[src/rtl/div_pkg.sv]
`default_nettype none
// ============================================================================
// Module      : div_pkg
// Description : Shared state encoding and constants for the sequential
//               signed divider (div_sequencer / div_step).
// Revision    : 1.0 - initial release
// ============================================================================
package div_pkg;

    // Default operand width of the divider datapath
    localparam int DEF_WIDTH = 32;

    // Number of restoring iterations for a full-width quotient
    localparam int ITER_COUNT = 32;

    // Quotient reported for a divide by zero
    localparam logic [31:0] Q_DIV0 = 32'hFFFF_FFFF;

    // Most negative operand; INT_MIN / -1 wraps back to INT_MIN
    localparam logic [31:0] INT_MIN = 32'h8000_0000;

    // Controller states
    typedef enum logic [1:0] {
        ST_IDLE = 2'd0,
        ST_ITER = 2'd1,
        ST_FIX  = 2'd2,
        ST_DONE = 2'd3
    } div_state_t;

endpackage
`default_nettype wire

[src/rtl/div_step.sv]
`default_nettype none
// ============================================================================
// Module      : div_step
// Description : One combinational restoring-division step. Shifts {P, Q}
//               left by one, subtracts the divisor magnitude from P when it
//               fits and records the outcome in the new quotient LSB.
// Revision    : 1.0 - initial release
// ============================================================================
module div_step
    import div_pkg::*;
#(
    parameter int WIDTH = DEF_WIDTH
) (
    input  logic [WIDTH-1:0] p_in,
    input  logic [WIDTH-1:0] q_in,
    input  logic [WIDTH:0]   divisor,
    output logic [WIDTH-1:0] p_out,
    output logic [WIDTH-1:0] q_out
);

    // Partial remainder after the shift; one extra bit so the compare against
    // a divisor magnitude of 2^(WIDTH-1) never overflows
    logic [WIDTH:0] shifted;
    logic           fits;

    // Shift, trial-compare and conditionally subtract. The remainder after a
    // successful subtract is below the divisor, so it always fits in WIDTH bits.
    always_comb begin
        shifted = {p_in, q_in[WIDTH-1]};
        fits    = (shifted >= divisor);
        p_out   = fits ? WIDTH'(shifted - divisor) : shifted[WIDTH-1:0];
        q_out   = {q_in[WIDTH-2:0], fits};
    end

endmodule
`default_nettype wire

[src/rtl/div_sequencer.sv]
`default_nettype none
// ============================================================================
// Module      : div_sequencer
// Description : Multi-cycle signed divide controller. Restoring division on
//               operand magnitudes, one quotient bit per clock, followed by a
//               sign fix-up cycle. Quotient truncates toward zero, remainder
//               takes the sign of the dividend. z = {remainder, quotient}.
// Revision    : 1.0 - initial release
// ============================================================================
module div_sequencer
    import div_pkg::*;
#(
    parameter int WIDTH = DEF_WIDTH
) (
    input  logic               clk,
    input  logic               clr_n,
    input  logic               start,
    input  logic               abort,
    input  logic [WIDTH-1:0]   a,
    input  logic [WIDTH-1:0]   b,
    output logic               busy,
    output logic               done,
    output logic               div_by_zero,
    output logic [2*WIDTH-1:0] z
);

    localparam int              CNT_W    = $clog2(WIDTH);
    localparam logic [CNT_W-1:0] LAST_CNT = CNT_W'(WIDTH - 1);

    div_state_t       state;
    div_state_t       state_next;

    // Iteration counter and restoring-division working registers
    logic [CNT_W-1:0] count;
    logic [WIDTH-1:0] p;          // partial remainder magnitude
    logic [WIDTH-1:0] q;          // dividend magnitude shifting into quotient
    logic [WIDTH:0]   dmag;       // divisor magnitude, wide enough for |INT_MIN|
    logic             sign_q;
    logic             sign_r;
    logic             zero;

    // Combinational helpers
    logic [WIDTH-1:0] a_mag;
    logic [WIDTH:0]   b_ext;
    logic [WIDTH:0]   b_mag;
    logic [WIDTH-1:0] p_step;
    logic [WIDTH-1:0] q_step;
    logic [WIDTH-1:0] q_fix;
    logic [WIDTH-1:0] r_fix;

    // Operand magnitudes. |INT_MIN| is 2^(WIDTH-1), which is still correct as
    // an unsigned WIDTH-bit dividend; the divisor is kept one bit wider.
    always_comb begin
        a_mag = a[WIDTH-1] ? -a : a;
        b_ext = {b[WIDTH-1], b};
        b_mag = b_ext[WIDTH] ? -b_ext : b_ext;
    end

    div_step #(
        .WIDTH   (WIDTH)
    ) u_div_step (
        .p_in    (p),
        .q_in    (q),
        .divisor (dmag),
        .p_out   (p_step),
        .q_out   (q_step)
    );

    // Sign restoration of the raw magnitudes. A zero divisor leaves the
    // dividend in P (so r == a falls out naturally) but Q needs overriding.
    // INT_MIN / -1 needs no special path: the magnitude quotient 2^(WIDTH-1)
    // with a positive sign already reads back as INT_MIN and P is zero.
    always_comb begin
        q_fix = sign_q ? -q : q;
        r_fix = sign_r ? -p : p;
        if (zero) begin
            q_fix = WIDTH'(Q_DIV0);
        end
    end

    // State register
    always_ff @(posedge clk or negedge clr_n) begin
        if (!clr_n) begin
            state <= ST_IDLE;
        end else begin
            state <= state_next;
        end
    end

    // Next-state decode and status outputs; abort takes priority over the
    // ITER->FIX and FIX->DONE transitions
    always_comb begin
        state_next = state;
        busy       = 1'b0;
        done       = 1'b0;
        case (state)
            ST_IDLE: begin
                if (start) begin
                    state_next = ST_ITER;
                end
            end
            ST_ITER: begin
                busy = 1'b1;
                if (abort) begin
                    state_next = ST_IDLE;
                end else if (count == LAST_CNT) begin
                    state_next = ST_FIX;
                end
            end
            ST_FIX: begin
                busy = 1'b1;
                if (abort) begin
                    state_next = ST_IDLE;
                end else begin
                    state_next = ST_DONE;
                end
            end
            ST_DONE: begin
                busy       = 1'b1;
                done       = 1'b1;
                state_next = ST_IDLE;
            end
            default: begin
                state_next = ST_IDLE;
            end
        endcase
    end

    // Datapath: operand capture, one restoring step per ITER cycle, result
    // and flag registration in FIX (skipped when the operation is aborted)
    always_ff @(posedge clk or negedge clr_n) begin
        if (!clr_n) begin
            count       <= '0;
            p           <= '0;
            q           <= '0;
            dmag        <= '0;
            sign_q      <= 1'b0;
            sign_r      <= 1'b0;
            zero        <= 1'b0;
            z           <= '0;
            div_by_zero <= 1'b0;
        end else begin
            case (state)
                ST_IDLE: begin
                    if (start) begin
                        q      <= a_mag;
                        dmag   <= b_mag;
                        p      <= '0;
                        count  <= '0;
                        sign_q <= a[WIDTH-1] ^ b[WIDTH-1];
                        sign_r <= a[WIDTH-1];
                        zero   <= (b == '0);
                    end
                end
                ST_ITER: begin
                    if (!abort) begin
                        p     <= p_step;
                        q     <= q_step;
                        count <= count + CNT_W'(1);
                    end
                end
                ST_FIX: begin
                    if (!abort) begin
                        z           <= {r_fix, q_fix};
                        div_by_zero <= zero;
                    end
                end
                default: begin
                end
            endcase
        end
    end

endmodule
`default_nettype wire

[config.mk]
export PLATFORM = ihp-sg13g2
export DESIGN_NAME = div_sequencer
export DESIGN_NICKNAME = d
export VERILOG_FILES = /design/src/rtl/div_pkg.sv /design/src/rtl/div_step.sv /design/src/rtl/div_sequencer.sv
export SDC_FILE = /design/constraint.sdc
export NUM_CORES = 1
export LEC_CHECK = 0
export ABC_AREA = 1
export BUFFER_PORTS_ARGS = -buffer_cell sg13g2_buf_2
export CAP_MARGIN = 15
export CORE_AREA = 18 18 228 231
export CTS_BUF_LIST = sg13g2_buf_4 sg13g2_buf_8
export DETAILED_ROUTE_END_ITERATION = 7
export DIE_AREA = 0 0 246 249
export GPL_TIMING_DRIVEN = 0
export MAX_ROUTING_LAYER = Metal4
export PLACE_DENSITY = 0.7
export SETUP_SLACK_MARGIN = 0.4
export SYNTH_ARGS = -nofsm -noshare
export SYNTH_HDL_FRONTEND = slang
export SYNTH_SLANG_ARGS = --single-unit
[constraint.sdc]
create_clock -name clk -period 4.1 [get_ports clk]
set_input_delay 0.205 -clock clk [delete_from_list [all_inputs] [get_ports clk]]
set_output_delay 0.205 -clock clk [all_outputs]
set_load 0.02 [all_outputs]
==> results of run 1 <==
[worst register-to-register path: cells and delay by family (launching register included)]
family / cells / stage delay (ns)
AND/OR/NAND/NOR: 33 / 2.27
buffers and inverters: 6 / 0.57
AO/OA/AOI/OAI: 2 / 0.22
flip-flops: 1 / 0.18
[kinds of logic after synthesis]
logic type,count (synthesis)
mux,2
flops,171
buf+inv,257
simple gates,574
xor+xnor,118
compound gates,326
[flip-flops by register name, indices dropped and copies added, names as in the netlist]
register	count
sign_q	1
div_by_zero	1
q	32
sign_r	1
z	64
zero	1
state	2
p	32
dmag	32
count	5
[timing repair]
item	in CTS	in global routing
hold buffers	0	0
setup endpoints to repair	0	26
setup buffers	0	1
resized for setup	0	6
[layer usage]
metal	global-route usage	vias up	routed length, µm
Metal1	-	5331	-
Metal2	0.2373	4733	23020
Metal3	0.1554	305	20000
Metal4	0.009051	0	2595
Metal5	-	-	0
[through the flow]
step           hold WS [ns]  setup WS (ns)
2_1_floorplan        0.2668          1.412
3_3_place_gp         0.2777         0.7833
3_5_place_dp         0.2821         0.5294
4_1_cts             0.09077         0.5301
5_1_grt             0.08400         0.3960
6_report             0.1102         0.7150
[synth_stat cells (all sizes together)]
master,count,share of area
nor3,27,0.015
a21o,3,0.0020
a22oi,41,0.023
nand4,1,0.00055
nand2,247,0.093
dfrbpq,171,0.43
o21ai,131,0.060
and3,2,0.0013
xnor2,92,0.068
nand3,57,0.026
a21oi,151,0.070
nor2b,12,0.0055
inv,179,0.051
nand3b,7,0.0045
xor2,26,0.019
mux2,2,0.0018
and2,1,0.00046
nor4,1,0.0011
nand2b,31,0.015
nor2,186,0.073
buf,78,0.042
or3,1,0.00065
or2,1,0.00046
[layout make-up]
type,instances,share of cell area
buffer,78,0.03588
clock buffer,49,0.05079
clock inverter,11,0.002631
inverter,179,0.04377
multi-input combinational,1020,0.4160
sequential,171,0.3681
timing repair buffer,225,0.08284
[final timing paths]
kind / from / to / slack (ns) / cells past startpoint
max in group asynchronous: clr_n / count[0] / 3.02 / 5
setup / recovery: p[0] / p[15] / 0.71 / 41
min in group asynchronous: clr_n / z[35] / 0.46 / 3
setup reg to reg: p[0] / p[15] / 0.71 / 41
hold / removal: b[27] / dmag[27] / 0.11 / 3
hold reg to reg: z[40] / z[40] / 0.29 / 2
[power breakdown]
part | internal [mW] | switching [mW] | total (mW)
registers | 3.27 | 0.291 | 3.56
clock network | 0.883 | 0.534 | 1.42
logic | 1.33 | 2.08 | 3.41
==> flow_summary_export.csv, run 1 <==
group,metric,value,unit
clocking,clock_tree.root_cell,"sg13g2_buf_8",
synthesis,postSynthNetCount,1516,
layout,finish.utilization,0.5125,
global_routing,grt_usage,0.1359,
synthesis,post_synth_xor_area_fraction,0.08716,
clocking,h_tree_levels,5,
floorplanning,die_x,246,µm
critical_path,timing.critical_path.buf_inv,6,
timing,timing.setup.tns,0,ns
routing,via_count,10370,
layout,final_cell_mix,"239 x sg13g2_nand2_1, 178 x sg13g2_inv_1, 171 x sg13g2_dfrbpq_1",
clocking,tritoncts,"built",
floorplanning,num_io_pins,135,
critical_path,timing.critical_path.slowest_cell_delay,0.18,ns
routing,detail_route.drc_violations,0,
critical_path,crit_path_end_kind,"flop",
synthesis,synth_comb_area_leader,"simple AND/OR/NAND/NOR gates",
flow_run,maxCapViolations,0,
synthesis,syn_inst,1448,
timing,timing.max_slew.rel_slack,0.8189,
clocking,clkTransAtPathRegs,0.03,ns
timing,rsz0062_at_grt,"yes",
timing,achievable-frequency,295.4,MHz
synthesis,seq_area_frac_synth,0.4263,
critical_path,critical-path-slowest-cell,"sg13g2_dfrbpq_1",
power,leakagePower,1471,nW
clocking,numClockSinks,171,
timing,pins_over_their_fanout_limit,1,
critical_path,worst_path_most_repeated_cell,"sg13g2_nand2_1",
synthesis,yosys.area_share.simple,0.2370,
outcome,failing_checks,"max-fanout violations",
floorplanning,floorplan.core_area,44400,µm²
outcome,outcome,"finished, violations left",
synthesis,syn_avg_cell_area,13.57,µm²
place,placed_area,21520,µm²
floorplanning,floorplan.initialDensity,0.4426,
layout,layout-drive-gt1-share,0.1558,
critical_path,critical_path.top_delay_family,"simple AND/OR/NAND/NOR gates",
place,gp_congestion,0.5988,
global_routing,grt_antenna_before_repair,0,
timing,timing_worst_slew_pin_value,0.4541,ns
layout,final_cell_count_no_fill,1733,
critical_path,critical_path_arrival,3.57,ns
critical_path,data_required_time_at_the_worst_endpoint,4.29,ns
routing,drtPass1Iterations,6,
layout,design.final.nets,1792,
synthesis,synth.area.mux_share,0.001847,
floorplanning,design.die.area,61250,µm²
synthesis,yosys.cell_types.count,33,
synthesis,ys_warn_count,1,
synthesis,synth_compound_area_frac,0.1554,
hold_path,min-delay-path-class,"in2reg",
power,power-per-cell-area,368.3,nW/µm²
timing,setup_viol,0,
place,count_of_buffers_inserted_at_the_top_level_ports,132,
clocking,tritoncts.num_buffers,49,
power,ir_worst_vdd,7743,µV
floorplanning,floorplan.tapcells,0,
layout,multi_input_comb_area,9466,µm²
place,dp_cells,1672,
layout,synthToLayoutAreaGrowth,15.80,%
timing,timing_max_transition_violations_final,0,
place,place_hpwl,36.29,mm
global_routing,grt_remaining_overflow,0,
global_routing,first_global_vias,10160,
clocking,clkLatencyLatePin,0.31,ns
synthesis,mappedNetlistArea,19650,µm²
timing,layout_worst_path_cycle_share,0.8256,
critical_path,critPathLaunchType,"flop",
routing,drc_marker_count_from_the_first_detailed_route_iteration,611,
routing,routedWlPerCell,26.32,µm
floorplanning,dieHeight,249,µm
routing,drtAntennaViolNets,0,
critical_path,timing.critical_path.fanout_max,8,
clocking,max-clock-path-buffers,3,
layout,fillers,2635,
layout,layout_commonest_cell,"sg13g2_nand2_1",
routing,wirelength,45.62,mm
layout,seqCellArea,8377,µm²
timing,hold_viol,0,
floorplanning,std_cell_rows,56,
global_routing,grt_max_degree,17,
layout,insertedDiodeCount,0,
timing,finalClockSkew,0.008480,ns
synthesis,synth-seq-cells,171,
global_routing,grt_pass1_wl,69.69,mm
timing,final_period_minus_worst_setup_slack,3.385,ns
critical_path,setup.worst_path.class,"reg2reg",
layout,design_area,22760,µm²
power,fin_total_pwr,8.382,mW
routing,viasPerCell,5.983,
Note: power is estimated with default switching activity, not from simulation.
==> inputs of run 2 (changes only) <==
--- a/config.mk
+++ b/config.mk
@@ -5,16 +5,16 @@
 export SDC_FILE = /design/constraint.sdc
 export NUM_CORES = 1
 export LEC_CHECK = 0
-export ABC_AREA = 1
+export ABC_AREA = 0
 export BUFFER_PORTS_ARGS = -buffer_cell sg13g2_buf_2
 export CAP_MARGIN = 15
-export CORE_AREA = 18 18 228 231
+export CORE_AREA = 18 18 233 236
 export CTS_BUF_LIST = sg13g2_buf_4 sg13g2_buf_8
 export DETAILED_ROUTE_END_ITERATION = 7
-export DIE_AREA = 0 0 246 249
+export DIE_AREA = 0 0 251 254
 export GPL_TIMING_DRIVEN = 0
 export MAX_ROUTING_LAYER = Metal4
-export PLACE_DENSITY = 0.7
+export PLACE_DENSITY = 0.69
 export SETUP_SLACK_MARGIN = 0.4
 export SYNTH_ARGS = -nofsm -noshare
 export SYNTH_HDL_FRONTEND = slang
==> constraint.sdc (replaced) <==
create_clock -name clk -period 3.35 [get_ports clk]
set_input_delay 0.1675 -clock clk [delete_from_list [all_inputs] [get_ports clk]]
set_output_delay 0.1675 -clock clk [all_outputs]
set_load 0.02 [all_outputs]
==> run 2 against run 1 <==
Against the previous run:
- the run still ends with max-fanout violations unresolved
- count of clock-buffer cells in the layout stayed put
- flip-flop and latch count stayed put
- clock power is 21% higher
- clock skew is 0.0024 ns higher
- critical path depth is 25 lower
- critical path type unchanged
==> flow_summary_export.csv, run 2 <==
group,metric,value,unit
outcome,outcome,"finished, violations left",
outcome,failing_checks,"max-fanout violations",
clocking,h_tree_levels,5,
critical_path,crit_path_end_kind,"flop",
routing,metal4RoutedLength,1.327,mm
global_routing,grt_usage,0.1365,
timing,layout_worst_path_cycle_share,0.8036,
layout,design_area,23690,µm²
layout,layout_commonest_cell,"sg13g2_nand2_1",
power,power.switching_fraction,0.3266,
layout,largest_register,"z",
synthesis,syn_inst,1442,
synthesis,synth.area.mux_share,0.009697,
routing,detailroute.wirelength.metal3,23.13,mm
power,ir_worst_vdd,6540,µV
layout,final_cell_mix,"227 x sg13g2_nand2_1, 216 x sg13g2_o21ai_1, 198 x sg13g2_buf_1",
hold_path,min-delay-path-class,"in2reg",
clocking,clkTransAtPathRegs,0.03,ns
synthesis,yosys-top-cells-area,"sg13g2_dfrbpq_1 41%, sg13g2_o21ai_1 9.5%, sg13g2_nand2_1 8.0%",
layout,synthToLayoutAreaGrowth,15.11,%
timing,achievable-frequency,371.5,MHz
place,place_hpwl,39.00,mm
synthesis,syn_avg_cell_area,14.27,µm²
routing,routedLengthmetal2,23.71,mm
floorplanning,num_io_pins,135,
critical_path,setup.worst_path.class,"reg2reg",
global_routing,grt_remaining_overflow,0,
clocking,clkLatencyLatePin,0.31,ns
place,pre_cts_ws,0.7432,ns
layout,finish.utilization,0.5125,
synthesis,yosys.cell_types.count,37,
power,pwr-share-seq,0.407,
routing,viasPerCell,6.167,
timing,pins_over_their_fanout_limit,1,
power,clkPwrFrac,0.199,
synthesis,yosysTopAreaCell,"sg13g2_dfrbpq_1",
global_routing,first_global_vias,10780,
clocking,postCtsSetupBuffers,0,
global_routing,grt_pass1_wl,73.68,mm
synthesis,synth-main-ff-cell,"sg13g2_dfrbpq_1",
clocking,max-clock-path-buffers,3,
clocking,post_cts_resize_count,0,
layout,final_cell_count_no_fill,1730,
place,placed_area,22480,µm²
power,power-per-cell-area,363.7,nW/µm²
flow_run,maxCapViolations,0,
floorplanning,floorplan.initialDensity,0.4452,
power,leakagePower,1524,nW
timing,final_period_minus_worst_setup_slack,2.692,ns
synthesis,synth.most_common_cell,"sg13g2_nand2_1",
place,count_of_buffers_inserted_at_the_top_level_ports,132,
synthesis,postSynthNetCount,1510,
synthesis,synth_compound_area_frac,0.1582,
routing,wirelength,48.16,mm
synthesis,mappedNetlistArea,20580,µm²
layout,design.final.nets,1789,
layout,layout-drive-gt1-share,0.1266,
clocking,clock_tree.root_cell,"sg13g2_buf_8",
synthesis,synth-seq-cells,171,
timing,timing.max_slew.rel_slack,0.8555,
clocking,cts.hold.buffers_added,0,
layout,fillers,2760,
power,power.net_switching,2.814,mW
clocking,tritoncts,"built",
timing,hold_viol,0,
floorplanning,die_x,251,µm
floorplanning,floorplan.core_area,46230,µm²
power,fin_total_pwr,8.617,mW
timing,timing_worst_slew_pin_value,0.3624,ns
timing,timing_max_transition_violations_final,0,
power,intPower,5.801,mW
place,gp_congestion,0.6460,
timing,hold_ws,0.04814,ns
layout,largest_reg_flops,64,
global_routing,grt_antenna_before_repair,0,
synthesis,synth_top_area_share,0.4070,
synthesis,synth_comb_area_leader,"simple AND/OR/NAND/NOR gates",
synthesis,yosys.area_share.simple,0.2326,
synthesis,post_synth_most_frequent_cells,"227 x sg13g2_nand2_1, 216 x sg13g2_o21ai_1, 171 x sg13g2_dfrbpq_1",
critical_path,critPathLaunchType,"flop",
clocking,numClockSinks,171,
clocking,tritoncts.num_buffers,49,
critical_path,timing.critical_path.fanout_max,8,
floorplanning,dieHeight,254,µm
synthesis,post_synth_xor_area_fraction,0.1241,
floorplanning,design.die.area,63750,µm²
synthesis,ys_warn_count,1,
routing,drc_marker_count_from_the_first_detailed_route_iteration,593,
floorplanning,std_cell_rows,57,
timing,finalClockSkew,0.01087,ns
routing,drtPass1Iterations,4,
routing,drtAntennaViolNets,0,
routing,detail_route.drc_violations,0,
timing,layout_setup_ws,0.6580,ns
timing,timing.setup.tns,0,ns
routing,via_count,10670,
routing,routedWlPerCell,27.84,µm
power,combPwrFrac,0.393,
critical_path,critical_path_arrival,2.87,ns
critical_path,data_required_time_at_the_worst_endpoint,3.53,ns
layout,insertedDiodeCount,0,
timing,setup_viol,0,
floorplanning,floorplan.tapcells,0,
global_routing,grt_max_degree,17,
place,dp_cells,1670,
timing,rsz0062_at_grt,"no",
synthesis,seq_area_frac_synth,0.4070,
## run 2: changes by cell type after synthesis, moves of 19 or more
cell and delta:
sg13g2_inv_1 -91, sg13g2_nand2b_1 +25, sg13g2_a21oi_1 -97, sg13g2_nand3_1 -32, sg13g2_xor2_1 +71, sg13g2_o21ai_1 +85
sg13g2_a21o_1 +19, sg13g2_nor2_2 -21, sg13g2_buf_1 +51, sg13g2_nor2b_1 +26, sg13g2_nor2_1 -93
## run 2: worst max-delay path: stages, from the launching register on
cell and delay, ns:
sg13g2_dfrbpq_1 0.17, sg13g2_buf_4 0.08, sg13g2_buf_1 0.17, sg13g2_nor2b_1 0.16, sg13g2_a22oi_1 0.16, sg13g2_and4_1 0.13, sg13g2_o21ai_1 0.18, sg13g2_a21o_1 0.16
sg13g2_buf_4 0.11, sg13g2_nand4_1 0.17, sg13g2_a221oi_1 0.22, sg13g2_a21o_1 0.17, sg13g2_buf_4 0.13, sg13g2_buf_1 0.21, sg13g2_or4_1 0.15, sg13g2_a21o_1 0.11
sg13g2_nand3_1 0.08
## run 2: metal layers
metal   vias up  GRT usage  share of wire
Metal3      247     0.1728           0.48
Metal5        -          -              0
Metal1     5506          -              -
Metal2     4916     0.2267           0.49
Metal4        0   0.001473          0.028
## run 2: cell families (layout without fill, tap and decap cells)
family / count (synthesis) / after routing
AND/OR/NAND/NOR: 549 / 549
AO/OA/AOI/OAI: 336 / 336
buffers and inverters: 199 / 487
XOR/XNOR: 176 / 176
flip-flops: 171 / 171
multiplexers: 11 / 11
## run 2: area by class of cell
cell class | instances | area (µm²) | area share
Buffer | 123 | 994.3 | 0.04197
Timing Repair Buffer | 228 | 1894 | 0.07995
Clock inverter | 11 | 59.88 | 0.002527
Inverter | 76 | 413.7 | 0.01746
Multi-Input combinational cell | 1072 | 10800 | 0.4557
Sequential cell | 171 | 8377 | 0.3536
Clock buffer | 49 | 1156 | 0.04878
## run 2: path summary, 6_finish.rpt
check                      startpoint       end  slack, ns  depth (start not counted)
max                              p[0]     p[22]       0.66                         16
min                             abort  state[1]       0.05                          2
max reg2reg                      p[0]     p[22]       0.66                         16
min reg2reg                     z[47]     z[47]       0.28                          2
max in group asynchronous       clr_n      z[4]       2.11                          6
min in group asynchronous       clr_n     p[21]       0.44                          3
## run 2: power groups by stage
stage	logic, mW	clock network (mW)	registers (mW)
2_1_floorplan	2.53	0	3.48
3_3_place_gp	3.18	0	3.53
3_5_place_dp	3.33	0	3.53
4_1_cts	3.35	1.72	3.50
5_1_grt	3.74	1.83	3.54
6_report	3.39	1.72	3.51
==> inputs of run 3 (changes only) <==
--- a/config.mk
+++ b/config.mk
@@ -5,16 +5,16 @@
 export SDC_FILE = /design/constraint.sdc
 export NUM_CORES = 1
 export LEC_CHECK = 0
-export ABC_AREA = 0
+export ABC_AREA = 1
 export BUFFER_PORTS_ARGS = -buffer_cell sg13g2_buf_2
 export CAP_MARGIN = 15
-export CORE_AREA = 18 18 233 236
+export CORE_AREA = 18 18 228 231
 export CTS_BUF_LIST = sg13g2_buf_4 sg13g2_buf_8
 export DETAILED_ROUTE_END_ITERATION = 7
-export DIE_AREA = 0 0 251 254
+export DIE_AREA = 0 0 246 249
 export GPL_TIMING_DRIVEN = 0
 export MAX_ROUTING_LAYER = Metal4
-export PLACE_DENSITY = 0.69
+export PLACE_DENSITY = 0.72
 export SETUP_SLACK_MARGIN = 0.4
 export SYNTH_ARGS = -nofsm -noshare
 export SYNTH_HDL_FRONTEND = slang
==> constraint.sdc (replaced) <==
create_clock -name clk -period 2.16 [get_ports clk]
set_input_delay 0.108 -clock clk [delete_from_list [all_inputs] [get_ports clk]]
set_output_delay 0.108 -clock clk [all_outputs]
set_load 0.02 [all_outputs]
==> run 3 against run 2 <==
Against the previous run:
- the flow finishes with violations (max-fanout violations, negative setup slack)
- core utilization increased by 8.8 points
- clock power rose by 58%
- power increased by 110%
- worst hold slack got worse by 0.018 ns
- via count grew 20%
- wire length rose by 22%
- sequential share of layout area shrank 3.9 points
- register-to-register slack got worse by 2.2 ns
- final cell count grew 19%
- first-iteration DRC count rose by 69%
- worst setup slack worse by 2.2 ns
- die area fell by 3.9%
- critical path type unchanged
==> flow_summary_export.csv, run 3 (synthesis results as in run 1) <==
group,metric,value,unit
outcome,outcome,"finished, violations left",
outcome,failing_checks,"max-fanout violations, negative setup slack",
clocking,max-clock-path-buffers,3,
routing,via_count,12830,
timing,setup_viol,88,
routing,routedWlPerCell,28.31,µm
timing,layout_setup_ws,-1.499,ns
layout,layout_commonest_cell,"sg13g2_buf_1",
floorplanning,floorplan.tapcells,0,
critical_path,setup.worst_path.class,"reg2reg",
hold_path,min-delay-path-class,"in2reg",
clocking,clock_tree.root_cell,"sg13g2_buf_8",
floorplanning,floorplan.core_area,44400,µm²
global_routing,grt_antenna_before_repair,0,
floorplanning,num_io_pins,135,
timing,timing_worst_slew_pin_value,0.3091,ns
timing,finalClockSkew,0.01070,ns
power,clkPwrFrac,0.147,
critical_path,timing.critical_path.fanout_max,3,
timing,rsz0062_at_grt,"yes",
routing,drc_marker_count_from_the_first_detailed_route_iteration,1001,
routing,viasPerCell,6.207,
critical_path,timing.critical_path.slowest_cell_delay,0.20,ns
floorplanning,design.die.area,61250,µm²
power,intPower,11.82,mW
power,leakagePower,1325,nW
floorplanning,dieHeight,249,µm
clocking,numClockSinks,171,
timing,hold_viol,0,
critical_path,worst_path_most_repeated_cell,"sg13g2_buf_1",
layout,design.final.nets,2126,
timing,pins_over_their_fanout_limit,1,
place,count_of_buffers_inserted_at_the_top_level_ports,132,
critical_path,critical-path-slowest-cell,"sg13g2_dfrbpq_2",
routing,wirelength,58.53,mm
floorplanning,std_cell_rows,56,
global_routing,grt_max_degree,17,
timing,achievable-frequency,273.3,MHz
floorplanning,die_x,246,µm
timing,timing.max_slew.rel_slack,0.8767,
power,power.switching_fraction,0.3606,
global_routing,gr-usage-metal3,0.1602,
timing,layout_worst_path_cycle_share,1.694,
routing,detail_route.drc_violations,0,
layout,insertedDiodeCount,0,
critical_path,critical_path_arrival,3.85,ns
timing,timing.setup.tns,-69.87,ns
critical_path,regToRegSetupSlack,-1.50,ns
layout,largest_register,"z",
clocking,tritoncts.num_buffers,49,
clocking,h_tree_levels,5,
power,power.net_switching,6.671,mW
routing,drtAntennaViolNets,0,
global_routing,grt_usage,0.1514,
timing,final_period_minus_worst_setup_slack,3.659,ns
layout,layout-drive-gt1-share,0.2221,
global_routing,first_global_vias,11330,
power,pwr-share-seq,0.367,
layout,largest_reg_flops,64,
flow_run,maxCapViolations,0,
power,power-per-cell-area,693.5,nW/µm²
power,combPwrFrac,0.486,
clocking,tritoncts,"built",
timing,timing_max_transition_violations_final,0,
layout,final_cell_mix,"411 x sg13g2_buf_1, 198 x sg13g2_nand2_1, 168 x sg13g2_dfrbpq_1",
floorplanning,floorplan.initialDensity,0.4426,
critical_path,data_required_time_at_the_worst_endpoint,2.35,ns
critical_path,r2r.worst_path.cells,42,
critical_path,crit_path_end_kind,"flop",
hold_path,min_delay_path_depth,3,
global_routing,global_route.usage.metal4,0.01451,
clocking,clkLatencyLatePin,0.32,ns
critical_path,critPathLaunchType,"flop",
clocking,clkTransAtPathRegs,0.03,ns
global_routing,grt_pass1_wl,78.06,mm
global_routing,most_used_routing_layer_in_global_routing,"Metal2",
layout,synthToLayoutAreaGrowth,35.71,%
global_routing,grt_remaining_overflow,0,
place,place_hpwl,36.63,mm
global_routing,use_metal2,0.2770,
place,gp_congestion,0.5824,
power,ir_worst_vdd,14040,µV
routing,drtPass1Iterations,5,
timing,hold_ws,0.03046,ns
[run 3: final timing paths]
| kind | startpoint | endpoint |
|---|---|---|
| max | dmag[0] | p[13] |
| min | b[20] | dmag[20] |
| max reg2reg | dmag[0] | p[13] |
| min reg2reg | z[34] | z[34] |
| max in group asynchronous | clr_n | dmag[5] |
| min in group asynchronous | clr_n | z[49] |
[run 3: layout make-up]
cell class / instances / area [µm²]
flip-flops and latches: 171 / 8383
multi-input cells: 1020 / 9896
inverters: 179 / 1089
clock buffers: 49 / 1156
clock inverters: 11 / 59.88
plain buffers: 78 / 994.3
fillers: 2221 / 17730
repair buffers: 559 / 5093
[run 3: critical path, delay by kind of cell, from the launching register on]
family	cells	cell delay, ns
buffers and inverters	23	1.68
XOR/XNOR	1	0.10
AND/OR/NAND/NOR	15	1.21
flip-flops	1	0.20
AO/OA/AOI/OAI	3	0.35
[run 3: per-stage QoR]
step	instance area (µm²)	utilization	worst slack (ns)	cells	total power, mW
global placement	21140	0.4761	-0.8370	1580	13.00
finish	26670	0.6006	-1.499	2067	18.50
CTS	24560	0.5532	-0.8720	1884	17.16
global route	26670	0.6006	-1.711	2067	19.40
detailed placement	21810	0.4912	-1.259	1672	13.42
floorplan	19940	-	-0.4965	1448	11.28
[run 3: repair_timing]
item / CTS / global route
endpoints found under the hold margin: 4 / 2
setup endpoints to repair: 114 / 130
gates resized for setup: 63 / 149
setup buffers: 148 / 181
hold buffers: 4 / 2
pin swaps: 29 / 95
[run 3: metal layers]
layer | vias to the layer above | wire (µm)
Metal2 | 5912 | 28420
Metal1 | 5993 | -
Metal5 | - | 0
Metal3 | 924 | 22930
Metal4 | 0 | 7172
[run 3: power by group through the flow]
| stage | Sequential [mW] | Combinational [mW] | Clock (mW) |
|---|---|---|---|
| floorplan | 6.94 | 4.34 | 0 |
| global placement | 6.77 | 6.23 | 0 |
| detailed placement | 6.78 | 6.63 | 0 |
| CTS | 6.75 | 7.73 | 2.68 |
| global route | 6.89 | 9.68 | 2.83 |
| finish | 6.79 | 8.99 | 2.71 |
